Note: the PDK is modified. The flow below ran on IHP SG13G2 with a modified .lib file, in which the cells' delays, pin capacitances and power were randomly rescaled. The results are therefore not those of the original IHP SG13G2. The other PDK files (.lef, .gds, wire RC) are unchanged.

**src/rtl/perf_traffic_gen.sv**
```systemverilog
// Synthetic AXI-stream packet source: per-class token buckets feed a round-robin
// arbiter; each granted packet is streamed with class/length sideband.
module perf_traffic_gen #(
  parameter int AXIS_DATA_WIDTH = 512,
  parameter int AXIS_KEEP_WIDTH = AXIS_DATA_WIDTH / 8,
  parameter int CLASS_COUNT     = 5
) (
  input  logic                         clk,
  input  logic                         rst,
  input  logic                         enable,
  input  logic [CLASS_COUNT-1:0]       cfg_class_en,
  input  logic [16*CLASS_COUNT-1:0]    cfg_pk_len,
  input  logic [16*CLASS_COUNT-1:0]    cfg_rate,
  input  logic [16*CLASS_COUNT-1:0]    cfg_burst,
  output logic [AXIS_DATA_WIDTH-1:0]   m_axis_tdata,
  output logic [AXIS_KEEP_WIDTH-1:0]   m_axis_tkeep,
  output logic                         m_axis_tvalid,
  input  logic                         m_axis_tready,
  output logic                         m_axis_tlast,
  output logic [4:0]                   m_flow_class,
  output logic [15:0]                  m_pk_len,
  output logic [31:0]                  sent_pk_count,
  output logic [47:0]                  sent_byte_count,
  output logic [0:0]                   o_dbg_state
);

  localparam int KW = AXIS_KEEP_WIDTH;
  localparam logic [0:0] S_IDLE = 1'b0;
  localparam logic [0:0] S_SEND = 1'b1;

  // Handshake: a beat transfers on a rising edge where m_axis_tvalid and
  // m_axis_tready are both high; once raised, tvalid and all beat/sideband
  // outputs hold until that transfer happens.

  logic [0:0]                 r_state;
  logic [2:0]                 r_rr_ptr;
  logic [31:0]                r_credit [CLASS_COUNT];
  logic [31:0]                r_seq    [CLASS_COUNT];
  logic [15:0]                r_beats;
  logic [15:0]                r_beat_idx;
  logic [AXIS_DATA_WIDTH-1:0] r_tdata;
  logic [KW-1:0]              r_tkeep;
  logic                       r_tvalid;
  logic                       r_tlast;
  logic [4:0]                 r_class;
  logic [15:0]                r_len;
  logic [31:0]                r_pk_count;
  logic [47:0]                r_byte_count;

  logic [15:0]                w_len    [CLASS_COUNT];
  logic [31:0]                w_cost   [CLASS_COUNT];
  logic [31:0]                w_cap    [CLASS_COUNT];
  logic [33:0]                w_sum    [CLASS_COUNT];
  logic [31:0]                w_credit_next [CLASS_COUNT];
  logic [CLASS_COUNT-1:0]     w_elig;
  logic                       w_grant_any;
  logic [2:0]                 w_grant_idx;
  logic                       w_grant;
  int                         w_idx;
  logic [15:0]                w_g_len;
  logic [16:0]                w_g_sum;
  logic [15:0]                w_g_beats;
  logic [AXIS_DATA_WIDTH-1:0] w_beat0;
  logic                       w_accept;
  logic                       w_last_beat;
  logic [15:0]                w_next_idx;

  function automatic logic [KW-1:0] f_keep(input logic [15:0] len, input logic last);
    logic [15:0] rem;
    rem = len % 16'(KW);
    f_keep = '1;
    if (last && rem != 16'd0) f_keep = ~({KW{1'b1}} << rem);
  endfunction

  always_comb begin
    w_elig = '0;
    for (int c = 0; c < CLASS_COUNT; c++) begin
      w_len[c]  = (cfg_pk_len[16*c +: 16] < 16'd64) ? 16'd64 : cfg_pk_len[16*c +: 16];
      w_cost[c] = {8'd0, w_len[c], 8'd0};
      w_cap[c]  = (cfg_burst[16*c +: 16] > w_len[c]) ? {8'd0, cfg_burst[16*c +: 16], 8'd0}
                                                     : w_cost[c];
      w_elig[c] = enable && cfg_class_en[c] && (r_credit[c] >= w_cost[c]);
    end
  end

  // Search upward from the class after the last grant, wrapping.
  always_comb begin
    w_grant_any = 1'b0;
    w_grant_idx = '0;
    w_idx       = 0;
    for (int i = 1; i <= CLASS_COUNT; i++) begin
      w_idx = (int'(r_rr_ptr) + i) % CLASS_COUNT;
      if (!w_grant_any && w_elig[w_idx]) begin
        w_grant_any = 1'b1;
        w_grant_idx = 3'(w_idx);
      end
    end
  end

  assign w_grant = (r_state == S_IDLE) && w_grant_any;

  always_comb begin
    for (int c = 0; c < CLASS_COUNT; c++) begin
      w_sum[c] = {2'b00, r_credit[c]} + 34'(cfg_rate[16*c +: 16])
               - ((w_grant && w_grant_idx == 3'(c)) ? {2'b00, w_cost[c]} : 34'd0);
      w_credit_next[c] = (w_sum[c] > {2'b00, w_cap[c]}) ? w_cap[c] : w_sum[c][31:0];
    end
  end

  always_comb begin
    w_g_len   = w_len[w_grant_idx];
    w_g_sum   = {1'b0, w_g_len} + 17'(KW - 1);
    w_g_beats = 16'(w_g_sum / 17'(KW));
    w_beat0          = '0;
    w_beat0[15:0]    = w_g_len;
    w_beat0[20:16]   = 5'(w_grant_idx);
    w_beat0[63:32]   = r_seq[w_grant_idx];
  end

  assign w_accept    = r_tvalid && m_axis_tready;
  assign w_last_beat = (r_beat_idx == r_beats - 16'd1);
  assign w_next_idx  = r_beat_idx + 16'd1;

  always_ff @(posedge clk) begin
    if (rst) begin
      for (int c = 0; c < CLASS_COUNT; c++) r_credit[c] <= '0;
    end else begin
      for (int c = 0; c < CLASS_COUNT; c++)
        r_credit[c] <= cfg_class_en[c] ? w_credit_next[c] : 32'd0;
    end
  end

  always_ff @(posedge clk) begin
    if (rst) begin
      r_state      <= S_IDLE;
      r_rr_ptr     <= 3'(CLASS_COUNT - 1);
      for (int c = 0; c < CLASS_COUNT; c++) r_seq[c] <= '0;
      r_beats      <= '0;
      r_beat_idx   <= '0;
      r_tdata      <= '0;
      r_tkeep      <= '0;
      r_tvalid     <= 1'b0;
      r_tlast      <= 1'b0;
      r_class      <= '0;
      r_len        <= '0;
      r_pk_count   <= '0;
      r_byte_count <= '0;
    end else begin
      case (r_state)
        S_IDLE: begin
          if (w_grant) begin
            r_state            <= S_SEND;
            r_rr_ptr           <= w_grant_idx;
            r_seq[w_grant_idx] <= r_seq[w_grant_idx] + 32'd1;
            r_class            <= 5'(w_grant_idx);
            r_len              <= w_g_len;
            r_beats            <= w_g_beats;
            r_beat_idx         <= '0;
            r_tdata            <= w_beat0;
            r_tkeep            <= f_keep(w_g_len, w_g_beats == 16'd1);
            r_tlast            <= (w_g_beats == 16'd1);
            r_tvalid           <= 1'b1;
          end
        end
        S_SEND: begin
          if (w_accept) begin
            if (w_last_beat) begin
              r_state      <= S_IDLE;
              r_tvalid     <= 1'b0;
              r_tlast      <= 1'b0;
              r_tdata      <= '0;
              r_tkeep      <= '0;
              r_pk_count   <= r_pk_count + 32'd1;
              r_byte_count <= r_byte_count + {32'd0, r_len};
            end else begin
              r_beat_idx <= w_next_idx;
              r_tdata    <= {KW{w_next_idx[7:0]}};
              r_tkeep    <= f_keep(r_len, w_next_idx == r_beats - 16'd1);
              r_tlast    <= (w_next_idx == r_beats - 16'd1);
            end
          end
        end
        default: r_state <= S_IDLE;
      endcase
    end
  end

  assign m_axis_tdata    = r_tdata;
  assign m_axis_tkeep    = r_tkeep;
  assign m_axis_tvalid   = r_tvalid;
  assign m_axis_tlast    = r_tlast;
  assign m_flow_class    = r_class;
  assign m_pk_len        = r_len;
  assign sent_pk_count   = r_pk_count;
  assign sent_byte_count = r_byte_count;
  assign o_dbg_state     = r_state;

endmodule

```
**config.mk**
```make
export PLATFORM = ihp-sg13g2
export DESIGN_NAME = perf_traffic_gen
export DESIGN_NICKNAME = d
export VERILOG_FILES = /design/src/rtl/perf_traffic_gen.sv
export SDC_FILE = /design/constraint.sdc
export NUM_CORES = 2
export LEC_CHECK = 0
export BUFFER_PORTS_ARGS = -buffer_cell sg13g2_buf_2
export CAP_MARGIN = 20
export CORE_MARGIN = 20
export CORE_UTILIZATION = 50
export CTS_CLUSTER_DIAMETER = 60
export DETAILED_ROUTE_END_ITERATION = 16
export GPL_TIMING_DRIVEN = 0
export LIB_FILES = /design/modified/sg13g2_stdcell_typ_1p20V_25C.lib
export PLACE_DENSITY = 0.72
export RECOVER_POWER = 100
export SLEW_MARGIN = 20
export SYNTH_ARGS = -nofsm -noshare
export SYNTH_HDL_FRONTEND = slang
export SYNTH_SLANG_ARGS = --single-unit
export TNS_END_PERCENT = 20
```
**constraint.sdc**
```tcl
create_clock -name clk -period 6.6 [get_ports clk]
set_input_delay 0.66 -clock clk [delete_from_list [all_inputs] [get_ports clk]]
set_output_delay 0.66 -clock clk [all_outputs]
set_load 0.05 [all_outputs]
```
**ihp-sg13g2_excerpts/config.mk**
```make
# From ihp-sg13g2/config.mk (excerpt)
# The design's config.mk overrides what is set with ?=.
export DONT_USE_CELLS += \
sg13g2_lgcp_1 \
sg13g2_sighold \
sg13g2_slgcp_1 \
sg13g2_dfrbp_2
export IO_PLACER_V ?= Metal2
export IO_PLACER_H ?= Metal3
export MIN_ROUTING_LAYER    ?= Metal2
export MAX_ROUTING_LAYER    ?= Metal5
```
**ihp-sg13g2_excerpts/tech.lef**
```lef
# From ihp-sg13g2/lef/sg13g2_tech.lef (excerpt)
LAYER Metal1
  TYPE ROUTING ;
  DIRECTION HORIZONTAL ;
  PITCH 0.42 ;
  WIDTH 0.16 ;
END Metal1
LAYER Metal2
  TYPE ROUTING ;
  DIRECTION VERTICAL ;
  PITCH 0.48 ;
  WIDTH 0.20 ;
END Metal2
LAYER Metal3
  TYPE ROUTING ;
  DIRECTION HORIZONTAL ;
  PITCH 0.42 ;
  WIDTH 0.20 ;
END Metal3
LAYER Metal4
  TYPE ROUTING ;
  DIRECTION VERTICAL ;
  PITCH 0.48 ;
  WIDTH 0.20 ;
END Metal4
LAYER Metal5
  TYPE ROUTING ;
  DIRECTION HORIZONTAL ;
  PITCH 0.42 ;
  WIDTH 0.20 ;
END Metal5
# From ihp-sg13g2/lef/sg13g2_stdcell.lef (excerpt)
SITE CoreSite
  CLASS CORE ;
  SIZE 0.48 BY 3.78 ;
END CoreSite
```
**ihp-sg13g2_excerpts/setRC.tcl**
```tcl
# From ihp-sg13g2/setRC.tcl (excerpt)
# Resistance in kohm and capacitance in pF, per um of wire. Final timing uses extracted values instead.
set_layer_rc -layer Metal2 -resistance 2.53519E-03 -capacitance 1.69121E-04
set_layer_rc -layer Metal3 -resistance 1.54329E-03 -capacitance 1.82832E-04
set_layer_rc -layer Metal4 -resistance 6.31424E-04 -capacitance 1.66454E-04
set_layer_rc -layer Metal5 -resistance 6.84051E-04 -capacitance 8.57431E-05
set_wire_rc -signal -resistance 2.07259E-03 -capacitance 1.73072E-04
set_wire_rc -clock -resistance 2.48603E-03 -capacitance 1.44812E-04
```
**ihp-sg13g2_excerpts/modified/cells.lib**
```liberty
/* modified .lib (not the original values) */
/* Excerpt of the modified library that the flow read. Cells: for some kinds of gate, the type with
   the most instances after synthesis. It also covers part of the worst setup path after synthesis.
   Delay tables are given for some arcs of that path, cut to the rows and columns near its slews and
   loads. Where several tables fit an arc's edges, the slowest sets its delay; tables that set no
   delay on this path are left out. Further tables are examples, with their first few index points
   only. Other cells, attributes and tables are omitted. */
/* /design/modified/sg13g2_stdcell_typ_1p20V_25C.lib (modified) */
library (sg13g2_stdcell_typ_1p20V_25C) {
  delay_model : table_lookup;
  capacitive_load_unit (1,pf);
  leakage_power_unit : "1pW";
  time_unit : "1ns";
  voltage_unit : "1V";
  nom_voltage : 1.2;
  power_lut_template (POWER_7x7ds1) {
    variable_1 : input_transition_time;
    variable_2 : total_output_net_capacitance;
  }
  lu_table_template (TIMING_DELAY_7x7ds1) {
    variable_1 : input_net_transition;
    variable_2 : total_output_net_capacitance;
  }
  power_lut_template (passive_POWER_7x1ds1) {
    variable_1 : input_transition_time;
  }
  cell (sg13g2_a21oi_1) {
    area : 9.072;
    cell_leakage_power : 190.032;
    pin (Y) {
      direction : "output";
      function : "!((A1*A2)+B1)";
      max_capacitance : 0.3;
    }
    pin (A1) {
      direction : "input";
      capacitance : 0.00331531;
    }
    pin (A2) {
      direction : "input";
      capacitance : 0.00335444;
    }
    pin (B1) {
      direction : "input";
      capacitance : 0.00316612;
    }
  }
  cell (sg13g2_a221oi_1) {
    area : 14.5152;
    pin (Y) {
      direction : "output";
      function : "!((A1*A2)+(B1*B2)+C1)";
      max_capacitance : 0.3;
      timing () {
        related_pin : "B2";
        timing_sense : negative_unate;
        timing_type : combinational;
        when : "(A1 * !A2 * B1 * !C1)";
        cell_rise (TIMING_DELAY_7x7ds1) {
          index_1 ("0.0186, 0.0966");
          index_2 ("0.001, 0.0234");
          values ( \
            "0.132023, 0.377487", \
            "0.167608, 0.415236" \
          );
        }
      }
    }
    pin (A1) {
      direction : "input";
      capacitance : 0.00326321;
    }
    pin (A2) {
      direction : "input";
      capacitance : 0.00330272;
    }
    pin (B1) {
      direction : "input";
      capacitance : 0.00321698;
    }
    pin (B2) {
      direction : "input";
      capacitance : 0.00332265;
    }
    pin (C1) {
      direction : "input";
      capacitance : 0.00314149;
    }
  }
  cell (sg13g2_and2_1) {
    area : 9.072;
    cell_leakage_power : 205.039;
    pin (X) {
      direction : "output";
      function : "(A*B)";
      max_capacitance : 0.3;
    }
    pin (A) {
      direction : "input";
      capacitance : 0.00279682;
    }
    pin (B) {
      direction : "input";
      capacitance : 0.00278973;
    }
  }
  cell (sg13g2_and4_1) {
    area : 14.5152;
    pin (X) {
      direction : "output";
      function : "(A*B*C*D)";
      max_capacitance : 0.3;
      timing () {
        related_pin : "A";
        timing_sense : positive_unate;
        timing_type : combinational;
        cell_fall (TIMING_DELAY_7x7ds1) {
          index_1 ("0.0186, 0.0966, 0.174");
          index_2 ("0.001, 0.0234");
          values ( \
            "0.0807025, 0.153078", \
            "0.12609, 0.200115", \
            "0.154965, 0.231384" \
          );
        }
      }
    }
    pin (A) {
      direction : "input";
      capacitance : 0.00260675;
    }
    pin (B) {
      direction : "input";
      capacitance : 0.00274537;
    }
    pin (C) {
      direction : "input";
      capacitance : 0.00274031;
    }
    pin (D) {
      direction : "input";
      capacitance : 0.00274907;
    }
  }
  cell (sg13g2_buf_1) {
    area : 7.2576;
    cell_leakage_power : 132.38;
    pin (X) {
      direction : "output";
      function : "A";
      max_capacitance : 0.3;
      timing () {
        related_pin : "A";
        timing_sense : positive_unate;
        timing_type : combinational;
        cell_fall (TIMING_DELAY_7x7ds1) {
          index_1 ("0.0186, 0.0966");
          index_2 ("0.001, 0.0234");
          values ( \
            "0.0490094, 0.100339", \
            "0.0794976, 0.132186" \
          );
        }
      }
      internal_power () {
        related_pin : "A";
        rise_power (POWER_7x7ds1) {
          index_1 ("0.0186, 0.0966, 0.174");
          index_2 ("0.001, 0.0234, 0.039");
          values ( \
            "0.0054287, 0.0058182, 0.0058082", \
            "0.0051709, 0.00549015, 0.00556311", \
            "0.00520699, 0.00544119, 0.00544938" \
          );
        }
      }
    }
    pin (A) {
      direction : "input";
      capacitance : 0.00248973;
    }
  }
  cell (sg13g2_dfrbpq_1) {
    area : 48.9888;
    cell_leakage_power : 689.197;
    pin (Q) {
      direction : "output";
      function : "IQ";
      max_capacitance : 0.3;
      timing () {
        related_pin : "CLK";
        timing_sense : non_unate;
        timing_type : rising_edge;
        cell_rise (TIMING_DELAY_7x7ds1) {
          index_1 ("0.0186, 0.0966, 0.174");
          index_2 ("0.001, 0.0234, 0.039");
          values ( \
            "0.225089, 0.319041, 0.381416", \
            "0.279192, 0.373971, 0.436513", \
            "0.316155, 0.41076, 0.473286" \
          );
        }
      }
    }
    pin (CLK) {
      direction : "input";
      capacitance : 0.0026035;
      internal_power () {
        rise_power (passive_POWER_7x1ds1) {
          index_1 ("0.0186, 0.0966");
          values ( \
            "0.0108259, 0.0104473" \
          );
        }
      }
    }
    pin (D) {
      direction : "input";
      capacitance : 0.00133444;
    }
    pin (RESET_B) {
      direction : "input";
      capacitance : 0.00478146;
    }
    ff (IQ,IQN) {
      clear : "RESET_B'";
      clocked_on : "CLK";
      next_state : "D";
    }
  }
  cell (sg13g2_inv_1) {
    area : 5.4432;
    cell_leakage_power : 71.1936;
    pin (Y) {
      direction : "output";
      function : "!(A)";
      max_capacitance : 0.3;
      timing () {
        related_pin : "A";
        timing_sense : negative_unate;
        timing_type : combinational;
        cell_rise (TIMING_DELAY_7x7ds1) {
          index_1 ("0.0186, 0.0966");
          index_2 ("0.001, 0.0234");
          values ( \
            "0.0176856, 0.0730113", \
            "0.0342567, 0.109546" \
          );
        }
      }
    }
    pin (A) {
      direction : "input";
      capacitance : 0.00283878;
    }
  }
  cell (sg13g2_mux2_1) {
    area : 18.144;
    cell_leakage_power : 268.51;
    pin (X) {
      direction : "output";
      function : "(!S*A0)+(S*A1)";
      max_capacitance : 0.3;
      timing () {
        related_pin : "S";
        timing_sense : negative_unate;
        timing_type : combinational;
        when : "(A0 * !A1)";
        cell_fall (TIMING_DELAY_7x7ds1) {
          index_1 ("0.0186, 0.0966, 0.174, 0.3294, 0.6408");
          index_2 ("0.001, 0.0234");
          values ( \
            "0.188506, 0.27837", \
            "0.233909, 0.323676", \
            "0.262842, 0.352448", \
            "0.304344, 0.394078", \
            "0.365047, 0.454814" \
          );
        }
      }
    }
    pin (A0) {
      direction : "input";
      capacitance : 0.00342008;
    }
    pin (A1) {
      direction : "input";
      capacitance : 0.00354807;
    }
    pin (S) {
      direction : "input";
      capacitance : 0.00621188;
    }
  }
  cell (sg13g2_nand2_1) {
    area : 7.2576;
    cell_leakage_power : 77.1833;
    pin (Y) {
      direction : "output";
      function : "!(A*B)";
      max_capacitance : 0.3;
      timing () {
        related_pin : "A";
        timing_sense : negative_unate;
        timing_type : combinational;
        cell_rise (TIMING_DELAY_7x7ds1) {
          index_1 ("0.0186, 0.0966, 0.174");
          index_2 ("0.001, 0.0234, 0.039");
          values ( \
            "0.0213549, 0.0816487, 0.12229", \
            "0.0410833, 0.121742, 0.163834", \
            "0.0509285, 0.15351, 0.200628" \
          );
        }
      }
    }
    pin (A) {
      direction : "input";
      capacitance : 0.0031168;
    }
    pin (B) {
      direction : "input";
      capacitance : 0.00321637;
    }
  }
  cell (sg13g2_nor2_1) {
    area : 7.2576;
    cell_leakage_power : 169.993;
    pin (Y) {
      direction : "output";
      function : "!(A+B)";
      max_capacitance : 0.3;
      timing () {
        related_pin : "B";
        timing_sense : negative_unate;
        timing_type : combinational;
        cell_rise (TIMING_DELAY_7x7ds1) {
          index_1 ("0.0186, 0.0966");
          index_2 ("0.001, 0.0234, 0.039");
          values ( \
            "0.034026, 0.161169, 0.247658", \
            "0.0559856, 0.19506, 0.281646" \
          );
        }
      }
    }
    pin (A) {
      direction : "input";
      capacitance : 0.00301027;
    }
    pin (B) {
      direction : "input";
      capacitance : 0.00288987;
    }
  }
  cell (sg13g2_o21ai_1) {
    area : 9.072;
    cell_leakage_power : 179.829;
    pin (Y) {
      direction : "output";
      function : "!((A1+A2)*B1)";
      max_capacitance : 0.3;
      timing () {
        related_pin : "A1";
        timing_sense : negative_unate;
        timing_type : combinational;
        cell_rise (TIMING_DELAY_7x7ds1) {
          index_1 ("0.0186, 0.0966, 0.174");
          index_2 ("0.001, 0.0234, 0.039");
          values ( \
            "0.0634994, 0.212446, 0.314435", \
            "0.0905809, 0.24323, 0.345488", \
            "0.10819, 0.269577, 0.372209" \
          );
        }
      }
    }
    pin (A1) {
      direction : "input";
      capacitance : 0.00367499;
    }
    pin (A2) {
      direction : "input";
      capacitance : 0.00364125;
    }
    pin (B1) {
      direction : "input";
      capacitance : 0.0034985;
    }
  }
  cell (sg13g2_or2_1) {
    area : 9.072;
    cell_leakage_power : 139.023;
    pin (X) {
      direction : "output";
      function : "(A+B)";
      max_capacitance : 0.3;
    }
    pin (A) {
      direction : "input";
      capacitance : 0.00254281;
    }
    pin (B) {
      direction : "input";
      capacitance : 0.00236603;
    }
  }
  cell (sg13g2_or4_1) {
    area : 14.5152;
    pin (X) {
      direction : "output";
      function : "(A+B+C+D)";
      max_capacitance : 0.3;
      timing () {
        related_pin : "A";
        timing_sense : positive_unate;
        timing_type : combinational;
        cell_fall (TIMING_DELAY_7x7ds1) {
          index_1 ("0.0186, 0.0966");
          index_2 ("0.001, 0.0234");
          values ( \
            "0.173282, 0.254162", \
            "0.197634, 0.278494" \
          );
        }
      }
    }
    pin (A) {
      direction : "input";
      capacitance : 0.00266549;
    }
    pin (B) {
      direction : "input";
      capacitance : 0.00257206;
    }
    pin (C) {
      direction : "input";
      capacitance : 0.00253832;
    }
    pin (D) {
      direction : "input";
      capacitance : 0.00245376;
    }
  }
  cell (sg13g2_tiehi) {
    area : 7.2576;
    cell_leakage_power : 58.6468;
    pin (L_HI) {
      direction : "output";
      function : "1";
    }
  }
  cell (sg13g2_xnor2_1) {
    area : 14.5152;
    cell_leakage_power : 379.796;
    pin (Y) {
      direction : "output";
      function : "!(A^B)";
      max_capacitance : 0.3;
      timing () {
        related_pin : "A";
        timing_sense : non_unate;
        timing_type : combinational;
        cell_rise (TIMING_DELAY_7x7ds1) {
          index_1 ("0.0186, 0.0966");
          index_2 ("0.001, 0.0234");
          values ( \
            "0.0783304, 0.268438", \
            "0.11799, 0.31476" \
          );
        }
      }
      internal_power () {
        related_pin : "B";
        rise_power (POWER_7x7ds1) {
          index_1 ("0.0186, 0.0966, 0.174");
          index_2 ("0.001, 0.0234, 0.039");
          values ( \
            "0.00978423, 0.00974357, 0.00952159", \
            "0.00936949, 0.0095634, 0.00951628", \
            "0.00937635, 0.00958054, 0.00951291" \
          );
        }
      }
    }
    pin (A) {
      direction : "input";
      capacitance : 0.00657749;
    }
    pin (B) {
      direction : "input";
      capacitance : 0.00595332;
    }
  }
}
```
# results with the modified .lib
=== Use of the excerpt's cells after synthesis ===
{| class="wikitable"
|+ Cells by type
! library cell !! number !! area of all instances (um^2)
|-
| buf_1 || 1171 || 8498.6
|-
| nor2_1 || 743 || 5392.4
|-
| a21oi_1 || 606 || 5497.6
|-
| nand2_1 || 598 || 4340.0
|-
| dfrbpq_1 || 573 || 28070.6
|-
| o21ai_1 || 514 || 4663.0
|-
| xnor2_1 || 400 || 5806.1
|-
| inv_1 || 376 || 2046.6
|-
| mux2_1 || 214 || 3882.8
|-
| and2_1 || 156 || 1415.2
|-
| a221oi_1 || 143 || 2075.7
|-
| or2_1 || 112 || 1016.1
|-
| and4_1 || 48 || 696.7
|-
| or4_1 || 28 || 406.4
|-
| tiehi || 1 || 7.3
|-
| types not in the excerpt (27) || 1951 || 22498.3
|-
| total || 7634 || 96313.5
|}

=== Worst setup path after synthesis, arc by arc ===
Ideal clock, no wire load.

* Kind: input port to flip-flop
* Input arrival: 0.6600 ns

{| class="wikitable"
|+ Arcs
! library cell !! pins !! transitions !! input slew (ns) !! load (pF) !! arc delay (ns) !! output arrival (ns)
|-
| buf_4 || A to X || fall to fall || 0.0000 || 0.0204 || 0.0622 || 0.7222
|-
| or4_1 || A to X || fall to fall || 0.0278 || 0.0028 || 0.1828 || 0.9050
|-
| buf_2 || A to X || fall to fall || 0.0386 || 0.0110 || 0.0780 || 0.9830
|-
| or3_1 || B to X || fall to fall || 0.0286 || 0.0025 || 0.1270 || 1.1100
|-
| buf_1 || A to X || fall to fall || 0.0304 || 0.0086 || 0.0711 || 1.1811
|-
| a221oi_1 || B2 to Y || fall to rise || 0.0342 || 0.0054 || 0.1871 || 1.3682
|-
| nor3_1 || C to Y || rise to fall || 0.1681 || 0.0032 || 0.0654 || 1.4336
|-
| a221oi_1 || B2 to Y || fall to rise || 0.0450 || 0.0042 || 0.1797 || 1.6134
|-
| buf_4 || A to X || rise to rise || 0.1518 || 0.0284 || 0.1459 || 1.7593
|-
| a21oi_2 || B1 to Y || rise to fall || 0.0469 || 0.0056 || 0.0412 || 1.8005
|-
| or4_1 || A to X || fall to fall || 0.0534 || 0.0039 || 0.1946 || 1.9951
|-
| buf_4 || A to X || fall to fall || 0.0419 || 0.0131 || 0.0763 || 2.0714
|-
| [... 18 more ...] || -- || -- || -- || -- || -- || --
|-
| a221oi_1 || B1 to Y || fall to rise || 0.0328 || 0.0122 || 0.2477 || 4.3835
|-
| mux2_1 || S to X || rise to fall || 0.2711 || 0.0091 || 0.3213 || 4.7048
|-
| and4_1 || A to X || fall to fall || 0.0724 || 0.0028 || 0.1180 || 4.8228
|-
| buf_2 || A to X || fall to fall || 0.0318 || 0.0100 || 0.0738 || 4.8966
|-
| a221oi_1 || A2 to Y || fall to rise || 0.0271 || 0.0031 || 0.1734 || 5.0700
|-
| a21o_1 || A2 to X || rise to rise || 0.1367 || 0.0035 || 0.1703 || 5.2403
|-
| a22oi_1 || B1 to Y || rise to fall || 0.0402 || 0.0057 || 0.0819 || 5.3222
|-
| nor4_2 || B to Y || fall to rise || 0.1083 || 0.0042 || 0.1477 || 5.4699
|-
| buf_4 || A to X || rise to rise || 0.0983 || 0.0288 || 0.1267 || 5.5966
|-
| buf_8 || A to X || rise to rise || 0.0448 || 0.0627 || 0.0863 || 5.6830
|-
| mux2_1 || S to X || rise to fall || 0.0420 || 0.0028 || 0.2094 || 5.8924
|-
| nor2_1 || B to Y || fall to rise || 0.0545 || 0.0013 || 0.0460 || 5.9384
|}

* Arrival: 5.9384 ns
* Data required time: 6.4255 ns
* Path slack: 0.4871 ns

# results with the modified .lib
==> run summary <==
delay of the slowest cell on the worst path - 0.32 ns
synth cell count leaders - 1171 x buf_1, 743 x nor2_1, 606 x a21oi_1
area leader, netlist - dfrbpq_1
Hold WS - 0.3818 ns
TNS Setup - -12.27 ns
drt first-iter violations - 5089
total grt overflow - 0
Sw Share - 41.60%
Clock Tree Root - buf_16
row cnt - 115
Comb power frac - 56.3%
synth top area cells - dfrbpq_1 29%, buf_1 8.8%, xnor2_1 6.0%
synthesized area per cell - 12.62 um2
Critical Path Fanout Max - 8
Worst-path clk slew - 0.02 ns
count leader, synth - buf_1
number of I/O port buffers - 817
first-pass GRT wire length - 430100 um
RSZ-0062 raised after global routing - yes
fin cells - 9956
cell count after synthesis - 7634
via count - 61548
core box area - 190700 um2
CTS Buffer Depth - 3
Pwr Density - 186.3 nW/um2
Overall Global Routing Usage - 16.15%
setup violators final - 76
clock sinks - 573
R2R Setup Slk - -0.22 ns
Clk pwr share - 19.1%
Crit path arrival time - 7.05 ns
Hold Fails Final Rpt - 0
Final Util - 63.78%
max-cap violations - 0
Routed Wire Length - 303500 um
wire per inst - 30.48 um
Die Span Y - 478.9 um
WP data required - 6.73 ns
Seq/Total Area, Yosys - 29.15%
number of synthesized register bits - 573
VDD IR max - 0.007783 V
CTS tree - built
largest net degree at the start of global routing - 17
fin crit period - 6.922 ns
TritonCTS buffer count - 115
antenna violations before repair - 8
DP HPWL - 249000 um
top cell type's share of synthesized area - 29.15%
I/O Pins - 929
share of layout cells above drive strength 1 - 8.740%
Clock Latency Late Sink - 0.35 ns
vias in the first global route - 55957
Routed Antenna Nets - 0
CP startpoint kind - primary input
hold_sp - r_seq[4][24]
Ys Warns - 4
DRC - 0
Leakage - 5575 nW
reg2reg start - r_credit[0][92]
Crit path top cell by count - buf_4
Worst slew margin - 74.96%
die area - 229400 um2
Hold Path Class - flop to flop
htree depth - 4
average via count per standard cell - 6.182
Die Width - 478.9 um
Initial Utilization - 50.51%
ys flop type - dfrbpq_1
failing checks - fanout limit, setup timing
placed cell count - 9452
synthesis-to-layout area growth - 26.29%
GPL Wtd Cong - 0.6528
Final Cycle Share - 104.9%
hold buffers post-CTS - 0
crit path launch - cfg_pk_len[40]
Pins Over Slew Limit - 0
critical path's slowest cell - a22oi_1
Internal - 13.23 mW
max-fanout violation count - 2
Setup WS pre-CTS - -2.590 ns
register share of total power - 24.6%
CP delay by family, top - buffers and inverters
Filler Cell Count - 10614
Setup Skew - 0.01813 ns
outcome - finished, violations left
TAP cells - 0
NumNets Final - 10134
fin worst setup slack - -0.3224 ns
synthesized cell area - 96320 um2
actual slew at the worst max-slew pin - 0.6278 ns
CP Capture Type - flop
TritonRoute pass-1 iters - 7
CP bufs+invs - 22
fmax - 144.5 MHz
crit path kind - primary input to flop
net load switching power - 9.427 mW
Yosys cell types - 42
## state kept, by name, summed over array words and instances, names as in the netlist, 3 cells and up
register / count
r_credit: 160
r_seq: 160
m_axis_tkeep: 64
m_axis_tdata: 59
sent_byte_count: 48
sent_pk_count: 32
m_pk_len: 16
r_beat_idx: 16
r_beats: 11
r_rr_ptr: 3
## kinds of logic (layout without fill, tap and decap cells)
logic type	count (synthesis)	after routing	synth area share, %
flops	573	573	29.15
simple gates	2907	2907	26.45
compound gates	1594	1594	16.69
other cells	2	617	0.01507
mux	261	261	5.872
buf+inv	1718	3425	13.11
xor+xnor	579	579	8.726
## area by class of cell
type | instances | area, um2 | share of cell area, %
Tie cell | 615 | 4463 | 3.669
Inverter | 376 | 2047 | 1.683
Timing Repair Buffer | 1532 | 12880 | 10.59
Clock buffer | 144 | 6271 | 5.155
Buffer | 1331 | 11030 | 9.066
Clock inverter | 42 | 330.2 | 0.2715
Multi-Input combinational cell | 5341 | 56530 | 46.47
Sequential cell | 573 | 28080 | 23.08
Antenna cell | 2 | 10.89 | 0.008950
## per-stage QoR
stage / area (um2) / power (mW)
after detailed placement: 111000 / 17.00
after CTS: 119200 / 21.69
after global routing: 121600 / 23.64
final: 121600 / 22.66
after global placement: 108200 / 16.40
after floorplan: 100800 / 13.63
## routing by layer
layer	global-route usage [%]	vias to the layer above	wire length [um]	share of wire, %
Metal5	0.07649	-	855	0.28
Metal3	25.22	3363	131600	43
Metal1	-	29724	-	-
Metal2	38.83	28372	142300	47
Metal4	1.945	89	28710	9.5
## power groups by stage
stage / sequential [mW] / clock (mW) / combinational (mW)
floorplan: 6.06 / 0 / 7.57
global placement: 5.61 / 0 / 10.8
detailed placement: 5.61 / 0 / 11.4
CTS: 5.58 / 4.32 / 11.8
global route: 5.61 / 4.48 / 13.6
finish: 5.58 / 4.33 / 12.8
## worst paths after layout
kind / depth (start not counted) / endpoint
hold / removal: 2 / r_seq[4][24]
hold reg to reg: 2 / r_seq[4][24]
setup reg to reg: 49 / r_credit[0][44]
setup / recovery: 49 / r_credit[0][44]
## cell usage in the layout (no fill, tap or decap), types with 112 or more instances in the layout
cell type / count
nor2_1: 710
nand2b_1: 162
xor2_1: 179
buf_2: 356
nand2_1: 584
or2_1: 112
nor2b_1: 158
a22oi_1: 200
a21oi_1: 567
inv_1: 392
o21ai_1: 514
mux2_1: 212
a21o_1: 128
tiehi: 573
nand4_1: 130
buf_1: 2346
nor3_1: 201
and2_1: 154
nand3_1: 253
buf_16: 158
xnor2_1: 400
a221oi_1: 143
dfrbpq_1: 570
## what timing repair did
item	4_1_cts	5_1_grt
gates resized for setup	186	296
pin swaps	89	171
endpoints found under the hold margin	0	0
setup buffers	95	235
endpoints found under the setup margin	270	217
## worst register-to-register path, delay by kind of cell (launching register included)
| kind | cells | stage delay, ns |
|---|---|---|
| and+or+nand+nor | 12 | 1.54 |
| buffers and inverters | 22 | 2.36 |
| muxes | 2 | 0.47 |
| xor gates and xnor gates | 1 | 0.22 |
| DFF | 1 | 0.23 |
| AOI/OAI and AO/OA | 12 | 1.81 |
(Power assumes the default switching activity.)
